<file path="config.mk">
export PLATFORM = asap7
export DESIGN_NAME = cache_port_arbiter
export DESIGN_NICKNAME = d
export VERILOG_FILES = /design/src/rtl/cache_port_arbiter.sv
export SDC_FILE = /design/constraint.sdc
export NUM_CORES = 1
export LEC_CHECK = 0
export BUFFER_PORTS_ARGS = -buffer_cell BUFx2_ASAP7_75t_R
export CORE_UTILIZATION = 48
export CORNER = WC
export CTS_CLUSTER_SIZE = 24
export DETAILED_ROUTE_END_ITERATION = 7
export GPL_TIMING_DRIVEN = 1
export PLACE_DENSITY = 0.88
export SLEW_MARGIN = 20
export SYNTH_ARGS = -nofsm -noshare
export SYNTH_HDL_FRONTEND = slang
export SYNTH_SLANG_ARGS = --single-unit
</file>
<file path="constraint.sdc">
# times in ps, capacitances in fF
create_clock -name clk -period 550 [get_ports clk]
set_input_delay 27.5 -clock clk [delete_from_list [all_inputs] [get_ports clk]]
set_output_delay 27.5 -clock clk [all_outputs]
set_load 1 [all_outputs]
</file>
<file path="src/rtl/cache_port_arbiter.sv">
// Two-requester round-robin arbiter sharing the cache's single-beat AXI-style
// host port. One whole transaction (address + data beat) per grant; addresses
// are re-issued downstream from a register, data beats pass through combinationally.
module cache_port_arbiter #(
  parameter int unsigned ADDR_WIDTH = 32,
  parameter int unsigned DATA_WIDTH = 8
) (
  input  logic                    clk,
  input  logic                    reset_n,
  // requester side
  input  logic [1:0]              s_axi_ARVALID,
  output logic [1:0]              s_axi_ARREADY,
  input  logic [2*ADDR_WIDTH-1:0] s_axi_ARADDR,
  output logic [1:0]              s_axi_RVALID,
  input  logic [1:0]              s_axi_RREADY,
  output logic [2*DATA_WIDTH-1:0] s_axi_RDATA,
  input  logic [1:0]              s_axi_AWVALID,
  output logic [1:0]              s_axi_AWREADY,
  input  logic [2*ADDR_WIDTH-1:0] s_axi_AWADDR,
  input  logic [1:0]              s_axi_WVALID,
  output logic [1:0]              s_axi_WREADY,
  input  logic [2*DATA_WIDTH-1:0] s_axi_WDATA,
  // cache side
  output logic                    m_axi_ARVALID,
  output logic [ADDR_WIDTH-1:0]   m_axi_ARADDR,
  input  logic                    m_axi_ARREADY,
  input  logic                    m_axi_RVALID,
  input  logic [DATA_WIDTH-1:0]   m_axi_RDATA,
  output logic                    m_axi_RREADY,
  output logic                    m_axi_AWVALID,
  output logic [ADDR_WIDTH-1:0]   m_axi_AWADDR,
  input  logic                    m_axi_AWREADY,
  output logic                    m_axi_WVALID,
  output logic [DATA_WIDTH-1:0]   m_axi_WDATA,
  input  logic                    m_axi_WREADY,
  // status
  output logic [1:0]              grant,
  output logic                    busy
);

  typedef enum logic [2:0] {
    IDLE    = 3'd0,
    RD_ADDR = 3'd1,
    RD_DATA = 3'd2,
    WR_ADDR = 3'd3,
    WR_DATA = 3'd4
  } state_t;

  state_t                  state_q, state_d;
  logic                    last_grant_q, last_grant_d;
  logic                    gid_q, gid_d;
  logic                    ar_valid_d, aw_valid_d;
  logic [ADDR_WIDTH-1:0]   ar_addr_d, aw_addr_d;

  logic [1:0]              eligible;
  logic                    win;
  logic [ADDR_WIDTH-1:0]   win_araddr, win_awaddr;
  logic [DATA_WIDTH-1:0]   gnt_wdata;

  // Round-robin pick: on a tie the requester that did not go last wins
  assign eligible   = s_axi_ARVALID | s_axi_AWVALID;
  assign win        = (eligible == 2'b11) ? ~last_grant_q : eligible[1];
  assign win_araddr = win   ? s_axi_ARADDR[2*ADDR_WIDTH-1:ADDR_WIDTH] : s_axi_ARADDR[ADDR_WIDTH-1:0];
  assign win_awaddr = win   ? s_axi_AWADDR[2*ADDR_WIDTH-1:ADDR_WIDTH] : s_axi_AWADDR[ADDR_WIDTH-1:0];
  assign gnt_wdata  = gid_q ? s_axi_WDATA[2*DATA_WIDTH-1:DATA_WIDTH]  : s_axi_WDATA[DATA_WIDTH-1:0];

  // Next-state, address capture and combinational handshake routing
  always_comb begin
    state_d       = state_q;
    last_grant_d  = last_grant_q;
    gid_d         = gid_q;
    ar_valid_d    = m_axi_ARVALID;
    ar_addr_d     = m_axi_ARADDR;
    aw_valid_d    = m_axi_AWVALID;
    aw_addr_d     = m_axi_AWADDR;
    s_axi_ARREADY = 2'b00;
    s_axi_AWREADY = 2'b00;
    s_axi_WREADY  = 2'b00;
    s_axi_RVALID  = 2'b00;
    s_axi_RDATA   = '0;
    m_axi_RREADY  = 1'b0;
    m_axi_WVALID  = 1'b0;
    m_axi_WDATA   = '0;
    if (reset_n) begin
      s_axi_RDATA = {2{m_axi_RDATA}};
      case (state_q)
        IDLE: begin
          if (eligible != 2'b00) begin
            gid_d = win;
            // read beats write within the winning requester
            if (s_axi_ARVALID[win]) begin
              s_axi_ARREADY[win] = 1'b1;
              ar_addr_d          = win_araddr;
              ar_valid_d         = 1'b1;
              state_d            = RD_ADDR;
            end else begin
              s_axi_AWREADY[win] = 1'b1;
              aw_addr_d          = win_awaddr;
              aw_valid_d         = 1'b1;
              state_d            = WR_ADDR;
            end
          end
        end
        RD_ADDR: begin
          if (m_axi_ARREADY) begin
            ar_valid_d = 1'b0;
            state_d    = RD_DATA;
          end
        end
        RD_DATA: begin
          s_axi_RVALID[gid_q] = m_axi_RVALID;
          m_axi_RREADY        = s_axi_RREADY[gid_q];
          if (m_axi_RVALID && s_axi_RREADY[gid_q]) begin
            last_grant_d = gid_q;
            state_d      = IDLE;
          end
        end
        WR_ADDR: begin
          if (m_axi_AWREADY) begin
            aw_valid_d = 1'b0;
            state_d    = WR_DATA;
          end
        end
        WR_DATA: begin
          m_axi_WVALID        = s_axi_WVALID[gid_q];
          m_axi_WDATA         = gnt_wdata;
          s_axi_WREADY[gid_q] = m_axi_WREADY;
          if (m_axi_WREADY && s_axi_WVALID[gid_q]) begin
            last_grant_d = gid_q;
            state_d      = IDLE;
          end
        end
        default: state_d = IDLE;
      endcase
    end
  end

  // State and registered outputs
  always_ff @(posedge clk) begin
    if (!reset_n) begin
      state_q       <= IDLE;
      last_grant_q  <= 1'b1;
      gid_q         <= 1'b0;
      m_axi_ARVALID <= 1'b0;
      m_axi_ARADDR  <= '0;
      m_axi_AWVALID <= 1'b0;
      m_axi_AWADDR  <= '0;
      grant         <= 2'b00;
      busy          <= 1'b0;
    end else begin
      state_q       <= state_d;
      last_grant_q  <= last_grant_d;
      gid_q         <= gid_d;
      m_axi_ARVALID <= ar_valid_d;
      m_axi_ARADDR  <= ar_addr_d;
      m_axi_AWVALID <= aw_valid_d;
      m_axi_AWADDR  <= aw_addr_d;
      grant         <= (state_d == IDLE) ? 2'b00 : (gid_d ? 2'b10 : 2'b01);
      busy          <= (state_d != IDLE);
    end
  end

endmodule

</file>
==> summary.txt, run 1 <==
NumNets Final -> 962
Residual DRC -> 0
R2R depth -> 5
FF-to-FF setup slack -> 54 ps
Initial Util -> 49.2%
CTS tree -> built
ys async rst share -> 0%
worst vdd rail ir drop -> 3.09 mV
Hold Path Class -> in2reg
fillcell total -> 779
GR Util All Layers -> 10.3%
Slew Viols, Final -> 0
placed cell count -> 866
Worst Path Max Fanout -> 13
I/O Buffers -> 268
htree depth -> 3
global route total overflow -> 0
Synth cell types -> 25
Leak -> 1120 nW
# rows -> 43
iteration count of the initial detailed-routing pass -> 4
area delta synth->final -> 24.2%
CP startpoint kind -> flip-flop
clock root cell -> BUFx4
Hold Vio Cnt, Final -> 0
DP HPWL -> 1.29 mm
cell taking the most area after synthesis -> DFFHQNx1
worst slew pin tran -> 193 ps
setup TNS -> 0 ps
Final Setup Violations -> 0
Post-Syn Instances -> 616
count leader, synth -> AND2x2
DR iter-0 viols -> 135
final hold slack -> 2.57 ps
maxcap violations -> 0
DR vias -> 5828
DR WL M4 -> 242 um
Placer Congestion -> 0.609
WL M2 -> 580 um
die area -> 192 um2
vias in the first global route -> 5575
r2r startpoint -> state_q[2]
diode count -> 0
fin crit share -> 92.9%
min-delay src -> m_axi_ARREADY
WP data required -> 523 ps
Critical Path AT -> 484 ps
Core Footprint -> 137 um2
vias per cell -> 6.57
Clock Latency Late Sink -> 90 ps
crit path time final -> 511 ps
Commonest cells post-synth -> AND2x2 (131), BUFx2 (81), INVx1 (75)
Total Routed Length -> 1.66 mm
fmax -> 1.96 GHz
Synth Flop Type -> DFFHQNx1
worst r2r dst -> m_axi_AWADDR[6]
Setup Crit Path Kind -> reg2out
Die W -> 13.9 um
PnR Total Power -> 0.636 mW
Rel. slew slack -> 39.7%
Final Instance Count excl. Fillers -> 887
Fin Clk Skew -> 4.99 ps
antenna viol nets, final -> 0
top post-synthesis cells by area -> DFFHQNx1 (32%), AND2x2 (17%), OA211x2 (12%)
Util after Layout -> 61.1%
Max clock buf depth -> 2
Yosys warnings -> 1
post-synth top area share -> 32.0%
hold endpoint -> m_axi_ARVALID
Seq cells post-synth -> 74
DR WL M3 -> 679 um
PD cells -> 7580 nW/um2
status -> complete, no violations
Post-Syn Nets -> 782
largest net degree at the start of global routing -> 45
Num Clock Sinks -> 74
Worst Setup End Kind -> primary output
first-pass GRT wire length -> 2.61 mm
RSZ-0062 raised after global routing -> false
share of layout cells above drive strength 1 -> 63.8%
I/O pin total -> 269
post-CTS setup buffers -> 0
Worst-path clk slew -> 37 ps
Avg Cell Area, Syn -> 0.110 um2
Synth Cell Area -> 67.5 um2
register area share after synthesis -> 32.0%
Worst Hold Depth -> 4
mean routed wirelength per cell -> 1.87 um
height of the die -> 13.9 um
CTS Buf Count -> 9
## worst max path at each step
stage / from / to / slack, ps / cells past startpoint
3_3_place_gp: state_q[2] / m_axi_AWADDR[26] / 66 / 5
5_1_grt: state_q[2] / s_axi_AWREADY[0] / 15 / 6
3_5_place_dp: state_q[2] / m_axi_AWADDR[24] / 58 / 5
2_1_floorplan: state_q[1] / m_axi_AWADDR[31] / 72 / 8
6_report: state_q[2] / s_axi_AWREADY[1] / 39 / 6
4_1_cts: state_q[2] / s_axi_AWREADY[0] / 18 / 6
## per-layer routing
| metal | part of all wire [%] | track usage (%) |
|---|---|---|
| M2 | 35 | 21.7 |
| M3 | 41 | 18.3 |
| M4 | 15 | 5.40 |
| M5 | 9.6 | 6.10 |
| M6 | 0 | 0 |
| M7 | 0 | 0 |
## power by group
part	internal [mW]	switching (mW)
logic	0.172	0.142
registers	0.210	0.0130
clock network	0.0543	0.0429
## flip-flops by register name, summed over array words and instances (netlist names)
register / cells
state_q: 3
m_axi_ARADDR: 32
busy: 1
m_axi_AWVALID: 1
grant: 2
last_grant_q: 1
m_axi_AWADDR: 32
gid_q: 1
m_axi_ARVALID: 1
## layout by cell type, fill, tap and decap left out, types with 3 or more instances in the layout
cell	instances
AND4x1	3
AO21x1	44
DFFHQNx1	74
OA21x2	4
AND3x1	10
OA211x2	68
BUFx4	9
NAND2x1	3
OR3x1	64
OR4x1	4
AND2x2	131
BUFx2	283
AOI21x1	5
INVx1	75
NOR2x1	4
## what timing repair did
item                                    in CTS  in global routing
hold buffers                                 5                  0
hold endpoints to repair                     4                  0
gates resized for setup                      0                  1
endpoints found under the setup margin       0                  2
## final cells by class
class	count	area [um2]	share of cell area [%]
multi-input cells	351	33.4	39.9
flip-flops and latches	74	21.6	25.7
repair buffers	285	20.9	25.0
inverters	75	3.28	3.91
well taps	86	2.51	2.99
clock buffers	14	1.95	2.33
clock inverters	2	0.146	0.174
## metrics by stage
stage,instance area (um2),setup slack (ps)
after global placement,81.4,65.7
after detailed placement,81.4,57.9
after floorplan,67.5,71.8
after CTS,83.8,18.3
after global routing,83.8,15.0
final,83.8,38.8
## logic make-up (layout without fill, tap and decap cells)
group           after synthesis  after routing  share of synthesized area, %
flops                        74             74                          32.0
compound gates              126            126                          20.1
buf+inv                     191            376                          18.5
simple gates                225            225                          29.4
## critical path: stages (launching register included)
cell and delay (ps):
DFFHQNx1 101, AND3x2 46, OA211x2 84, NOR2x2 23
AND3x2 65, AND3x1 42, BUFx2 31
(Power assumes the default switching activity.)
==> run 2: changes to the inputs <==
--- a/config.mk
+++ b/config.mk
@@ -6,12 +6,14 @@
 export NUM_CORES = 1
 export LEC_CHECK = 0
 export BUFFER_PORTS_ARGS = -buffer_cell BUFx2_ASAP7_75t_R
+export CORE_ASPECT_RATIO = 1.5
 export CORE_UTILIZATION = 48
 export CORNER = WC
 export CTS_CLUSTER_SIZE = 24
 export DETAILED_ROUTE_END_ITERATION = 7
 export GPL_TIMING_DRIVEN = 1
 export PLACE_DENSITY = 0.88
+export RECOVER_POWER = 50
 export SLEW_MARGIN = 20
 export SYNTH_ARGS = -nofsm -noshare
 export SYNTH_HDL_FRONTEND = slang
==> run 2 against run 1 <==
Net effect: the flow now finishes with violations (max-slew violations); die area increased by 0.51%; sequential power about the same; hold slack improved by 4.8 ps; via count decreased by 1.4%; critical endpoint unchanged; largest cell class unchanged.
==> summary.txt, run 2 (same netlist as run 1, synthesis figures left out) <==
status -> finished, violations left
violated checks -> max-slew violations
WP data required -> 523 ps
GR Util All Layers -> 10.7%
Num Clock Sinks -> 74
fmax -> 1.97 GHz
DR vias -> 5749
Rel. slew slack -> -20.7%
diode count -> 0
Slew Viols, Final -> 85
global route total overflow -> 0
min-delay src -> m_axi_RVALID
mean routed wirelength per cell -> 1.91 um
DR iter-0 viols -> 103
largest net degree at the start of global routing -> 85
Place WS -> 70.0 ps
PnR worst setup slack -> 43.3 ps
height of the die -> 16.5 um
post_cts resized -> 0
DR WL M4 -> 247 um
slowest stage cell, crit path -> DFFHQNx1
DR WL M3 -> 781 um
Largest regs -> m_axi_ARADDR: 32 flops, m_axi_AWADDR: 32 flops, state_q: 3 flops
worst r2r dst -> m_axi_AWADDR[9]
CP startpoint kind -> flip-flop
Hold Vio Cnt, Final -> 0
area delta synth->final -> 26.2%
CP delay by family, top -> simple AND/OR/NAND/NOR gates
I/O Buffers -> 268
Final Instance Count excl. Fillers -> 907
WL M2 -> 543 um
r2r startpoint -> state_q[2]
fin crit share -> 92.1%
vias per cell -> 6.34
first-pass GRT wire length -> 2.65 mm
most frequent CP cell -> AND3x1
RSZ-0062 raised after global routing -> false
Worst Setup End Kind -> primary output
Clock Latency Late Sink -> 92 ps
Placed Area -> 82.0 um2
Placer Congestion -> 0.591
PD cells -> 7860 nW/um2
Worst Hold Depth -> 4
htree depth -> 3
Max clock buf depth -> 2
clock root cell -> BUFx4
Worst Path Max Fanout -> 11
crit path time final -> 507 ps
Final Setup Violations -> 0
Critical Path AT -> 479 ps
share of layout cells above drive strength 1 -> 63.7%
PnR Total Power -> 0.669 mW
critical path, cell by cell -> AND3x2 -> OA211x2 -> NOR2x2 -> AND3x1 -> AND3x1 -> BUFx2
most frequent cells in the layout -> BUFx2 (281), AND2x2 (131), INVx1 (75), DFFHQNx1 (74), OA211x2 (68)
placed cell count -> 886
Core Footprint -> 138 um2
delay of the slowest critical-path stage -> 103 ps
worst vdd rail ir drop -> 3.69 mV
R2R depth -> 5
NumNets Final -> 962
maxcap violations -> 0
vias in the first global route -> 5609
Initial Util -> 49.1%
Residual DRC -> 0
post-route cell area -> 85.2 um2
die area -> 193 um2
worst slew pin tran -> 386 ps
DP HPWL -> 1.35 mm
fillcell total -> 727
hold endpoint -> state_q[1]
Total Routed Length -> 1.73 mm
setup TNS -> 0 ps
CTS Buf Count -> 9
Worst Path Buf+Inv -> 1
iteration count of the initial detailed-routing pass -> 4
antenna viol nets, final -> 0
Die W -> 11.7 um
Hold Path Class -> in2reg
FF-to-FF setup slack -> 58 ps
Worst-path clk slew -> 37 ps
I/O pin total -> 269
CTS tree -> built
Leak -> 1140 nW
commonest non-fill, non-tap cell in the layout -> BUFx2
# rows -> 53
Fin Clk Skew -> 5.50 ps
Setup Crit Path Kind -> reg2out
## run 2: cell count changes in the layout (fill, tap and decap cells not counted), sizes merged
| cell | before | now |
|---|---|---|
| BUF | 299 | 300 |
| INV | 77 | 76 |
## run 2: worst max path at each step
stage,depth (start not counted),start,end
floorplan,8,state_q[1],m_axi_AWADDR[31]
detailed placement,5,state_q[2],m_axi_AWADDR[9]
global route,6,state_q[2],s_axi_AWREADY[1]
finish,6,state_q[2],s_axi_AWREADY[1]
CTS,6,state_q[2],s_axi_AWREADY[1]
global placement,5,state_q[2],m_axi_AWADDR[5]
## run 2: per-stage QoR
| step | utilization [%] | hold slack [ps] |
|---|---|---|
| 2_1_floorplan | - | 47.3 |
| 6_report | 61.9 | 7.40 |
| 5_1_grt | 61.9 | 1.78 |
| 3_5_place_dp | 59.6 | 87.1 |
| 3_3_place_gp | 59.6 | 86.7 |
| 4_1_cts | 62.0 | 3.41 |
## run 2: report_power, final
group	switching (mW)	total (mW)	internal, mW
sequential	0.0131	0.223	0.210
clock	0.0469	0.131	0.0845
combinational	0.142	0.314	0.171
total	0.202	0.669	0.466
## run 2: tightest hold or removal path, delay by kind of cell
family / cells / cell delay, ps
buffers and inverters: 2 / 49
AO/OA/AOI/OAI: 2 / 48
## run 2: final cells by class
class                   instances  area (um2)  area share (%)
repair buffers                285        20.9            24.5
clock inverters                 1       0.102           0.120
well taps                     106        3.09            3.63
multi-input cells             351        33.4            39.2
clock buffers                  15        2.84            3.34
inverters                      75        3.28            3.85
flip-flops and latches         74        21.6            25.3
## run 2: timing repair
item                                    4_1_cts  5_1_grt
hold buffers                                  5        0
endpoints found under the setup margin        0        0
setup buffers                                 0        0
hold endpoints to repair                      4        0
## run 2: metal layers
layer	track usage, %	vias to the layer above	part of all wire, %
M7	0	-	0
M6	0	0	0
M5	5.79	0	9.0
M4	5.77	147	14
M3	21.0	441	45
M2	20.1	2851	31
M1	-	2310	-
==> run 3: changes to the inputs <==
--- a/config.mk
+++ b/config.mk
@@ -6,8 +6,10 @@
 export NUM_CORES = 1
 export LEC_CHECK = 0
 export BUFFER_PORTS_ARGS = -buffer_cell BUFx2_ASAP7_75t_R
+export CELL_PAD_IN_SITES_DETAIL_PLACEMENT = 0
+export CELL_PAD_IN_SITES_GLOBAL_PLACEMENT = 2
 export CORE_ASPECT_RATIO = 1.5
-export CORE_UTILIZATION = 48
+export CORE_UTILIZATION = 27
 export CORNER = WC
 export CTS_CLUSTER_SIZE = 24
 export DETAILED_ROUTE_END_ITERATION = 7
==> run 3 against run 2 <==
Net effect: the run now ends clean; clock power down 37%; clock skew grew 1.4 ps; combinational power is essentially flat; via count is 1.4% lower; first-iteration DRC count fell by 14%; register-to-register slack worse by 17 ps; global-route usage decreased by 3.3 points; non-clock buffer count grew 4.
==> summary.txt, run 3 (same netlist as run 1, synthesis figures left out) <==
status -> complete, no violations
Worst Path Max Fanout -> 11
crit path time final -> 516 ps
diode count -> 0
Die W -> 14.9 um
commonest non-fill, non-tap cell in the layout -> BUFx2
die area -> 319 um2
footprint of the multi-input gates -> 33.4 um2
Placed Area -> 82.9 um2
worst slew pin tran -> 249 ps
Rel. slew slack -> 22.2%
iteration count of the initial detailed-routing pass -> 4
Placer Congestion -> 0.547
mean routed wirelength per cell -> 2.05 um
Max clock buf depth -> 2
NumNets Final -> 966
worst r2r dst -> m_axi_AWADDR[1]
height of the die -> 21.4 um
CTS tree -> built
Worst Hold Depth -> 4
GR Util All Layers -> 7.35%
WP data required -> 523 ps
most frequent CP cell -> AND3x1
Setup Crit Path Kind -> reg2out
R2R depth -> 5
post_cts resized -> 0
Final Setup Violations -> 0
area delta synth->final -> 26.2%
worst vdd rail ir drop -> 1.65 mV
fin crit share -> 93.8%
Clock Latency Late Sink -> 94 ps
# rows -> 71
setup TNS -> 0 ps
CP startpoint kind -> flip-flop
Critical Path Start -> state_q[2]
maxcap violations -> 0
Residual DRC -> 0
global route total overflow -> 0
vias in the first global route -> 5659
Worst Setup End Kind -> primary output
critical path, cell by cell -> AND3x1 -> OA211x2 -> NOR2x2 -> AND3x1 -> AND3x1 -> BUFx2
Slew Viols, Final -> 0
Leak -> 1110 nW
min-delay src -> m_axi_RVALID
DR vias -> 5666
antenna viol nets, final -> 0
fillcell total -> 1268
htree depth -> 3
Fin Clk Skew -> 6.95 ps
I/O Buffers -> 268
Final Instance Count excl. Fillers -> 947
Worst-path clk slew -> 36 ps
Critical Path AT -> 489 ps
Initial Util -> 27.4%
r2r startpoint -> state_q[2]
I/O pin total -> 269
CTS Buf Count -> 9
first-pass GRT wire length -> 2.94 mm
RSZ-0062 raised after global routing -> false
DR iter-0 viols -> 89
largest net degree at the start of global routing -> 50
DP HPWL -> 1.52 mm
fmax -> 1.94 GHz
Hold Path Class -> in2reg
Total Routed Length -> 1.94 mm
Largest regs -> m_axi_ARADDR: 32 flops, m_axi_AWADDR: 32 flops, state_q: 3 flops
post-route cell area -> 85.2 um2
most frequent cells in the layout -> BUFx2 (289), AND2x2 (131), INVx1 (75), DFFHQNx1 (74), OA211x2 (68)
placed cell count -> 922
Storage cell area -> 21.6 um2
hold endpoint -> state_q[1]
slowest stage cell, crit path -> DFFHQNx1
post-CTS setup buffers -> 0
Hold Vio Cnt, Final -> 0
delay of the slowest critical-path stage -> 102 ps
Num Clock Sinks -> 74
Core Footprint -> 246 um2
vias per cell -> 5.98
share of layout cells above drive strength 1 -> 63.7%
FF-to-FF setup slack -> 41 ps
PD cells -> 7300 nW/um2
clock root cell -> BUFx4
PnR Total Power -> 0.622 mW
==> run 3: layer usage <==
metal / wire (um) / global-route usage [%] / vias up
M1: - / - / 2318
M2: 656 / 13.5 / 2805
M3: 923 / 14.7 / 380
M4: 181 / 3.42 / 163
M5: 178 / 4.54 / 0
M6: 0 / 0 / 0
M7: 0 / 0 / -
==> run 3: stage by stage <==
step                      worst slack (ps)  util (%)  hold WS (ps)
after floorplan                       71.8         -          47.3
after global placement                63.5      33.7          89.4
after detailed placement              55.8      33.7          87.4
after CTS                             32.4      34.4         0.697
after global routing                  9.55      34.6         0.303
final                                 33.9      34.6          6.21
==> run 3: area by class of cell <==
| type | instances | area share, % |
|---|---|---|
| clock inverter | 1 | 0.0856 |
| sequential | 74 | 25.3 |
| tap | 142 | 4.86 |
| clock buffer | 15 | 1.85 |
| multi-input combinational | 351 | 39.2 |
| inverter | 75 | 3.85 |
| timing repair buffer | 289 | 24.8 |
==> run 3: worst max path at each step <==
stage	slack [ps]	cells past startpoint	to
4_1_cts	32	6	s_axi_AWREADY[1]
3_3_place_gp	63	5	m_axi_AWADDR[8]
3_5_place_dp	56	5	m_axi_AWADDR[8]
6_report	34	6	s_axi_AWREADY[1]
5_1_grt	10	6	s_axi_AWREADY[1]
2_1_floorplan	72	8	m_axi_AWADDR[31]
==> run 3: report_power, final <==
group	internal [mW]	total (mW)	switching [mW]
clock	0.0387	0.0820	0.0432
sequential	0.210	0.223	0.0129
combinational	0.171	0.317	0.145
total	0.420	0.622	0.201
==> run 3: repair_timing <==
item	CTS	global route
endpoints found under the hold margin	4	5
setup endpoints to repair	0	0
hold buffers	4	5
==> run 3: critical path, delay by kind of cell (launching register included) <==
| family | cells | cell delay (ps) |
|---|---|---|
| AOI/OAI and AO/OA | 1 | 84 |
| buffers and inverters | 1 | 33 |
| DFF | 1 | 102 |
| and+or+nand+nor | 4 | 173 |
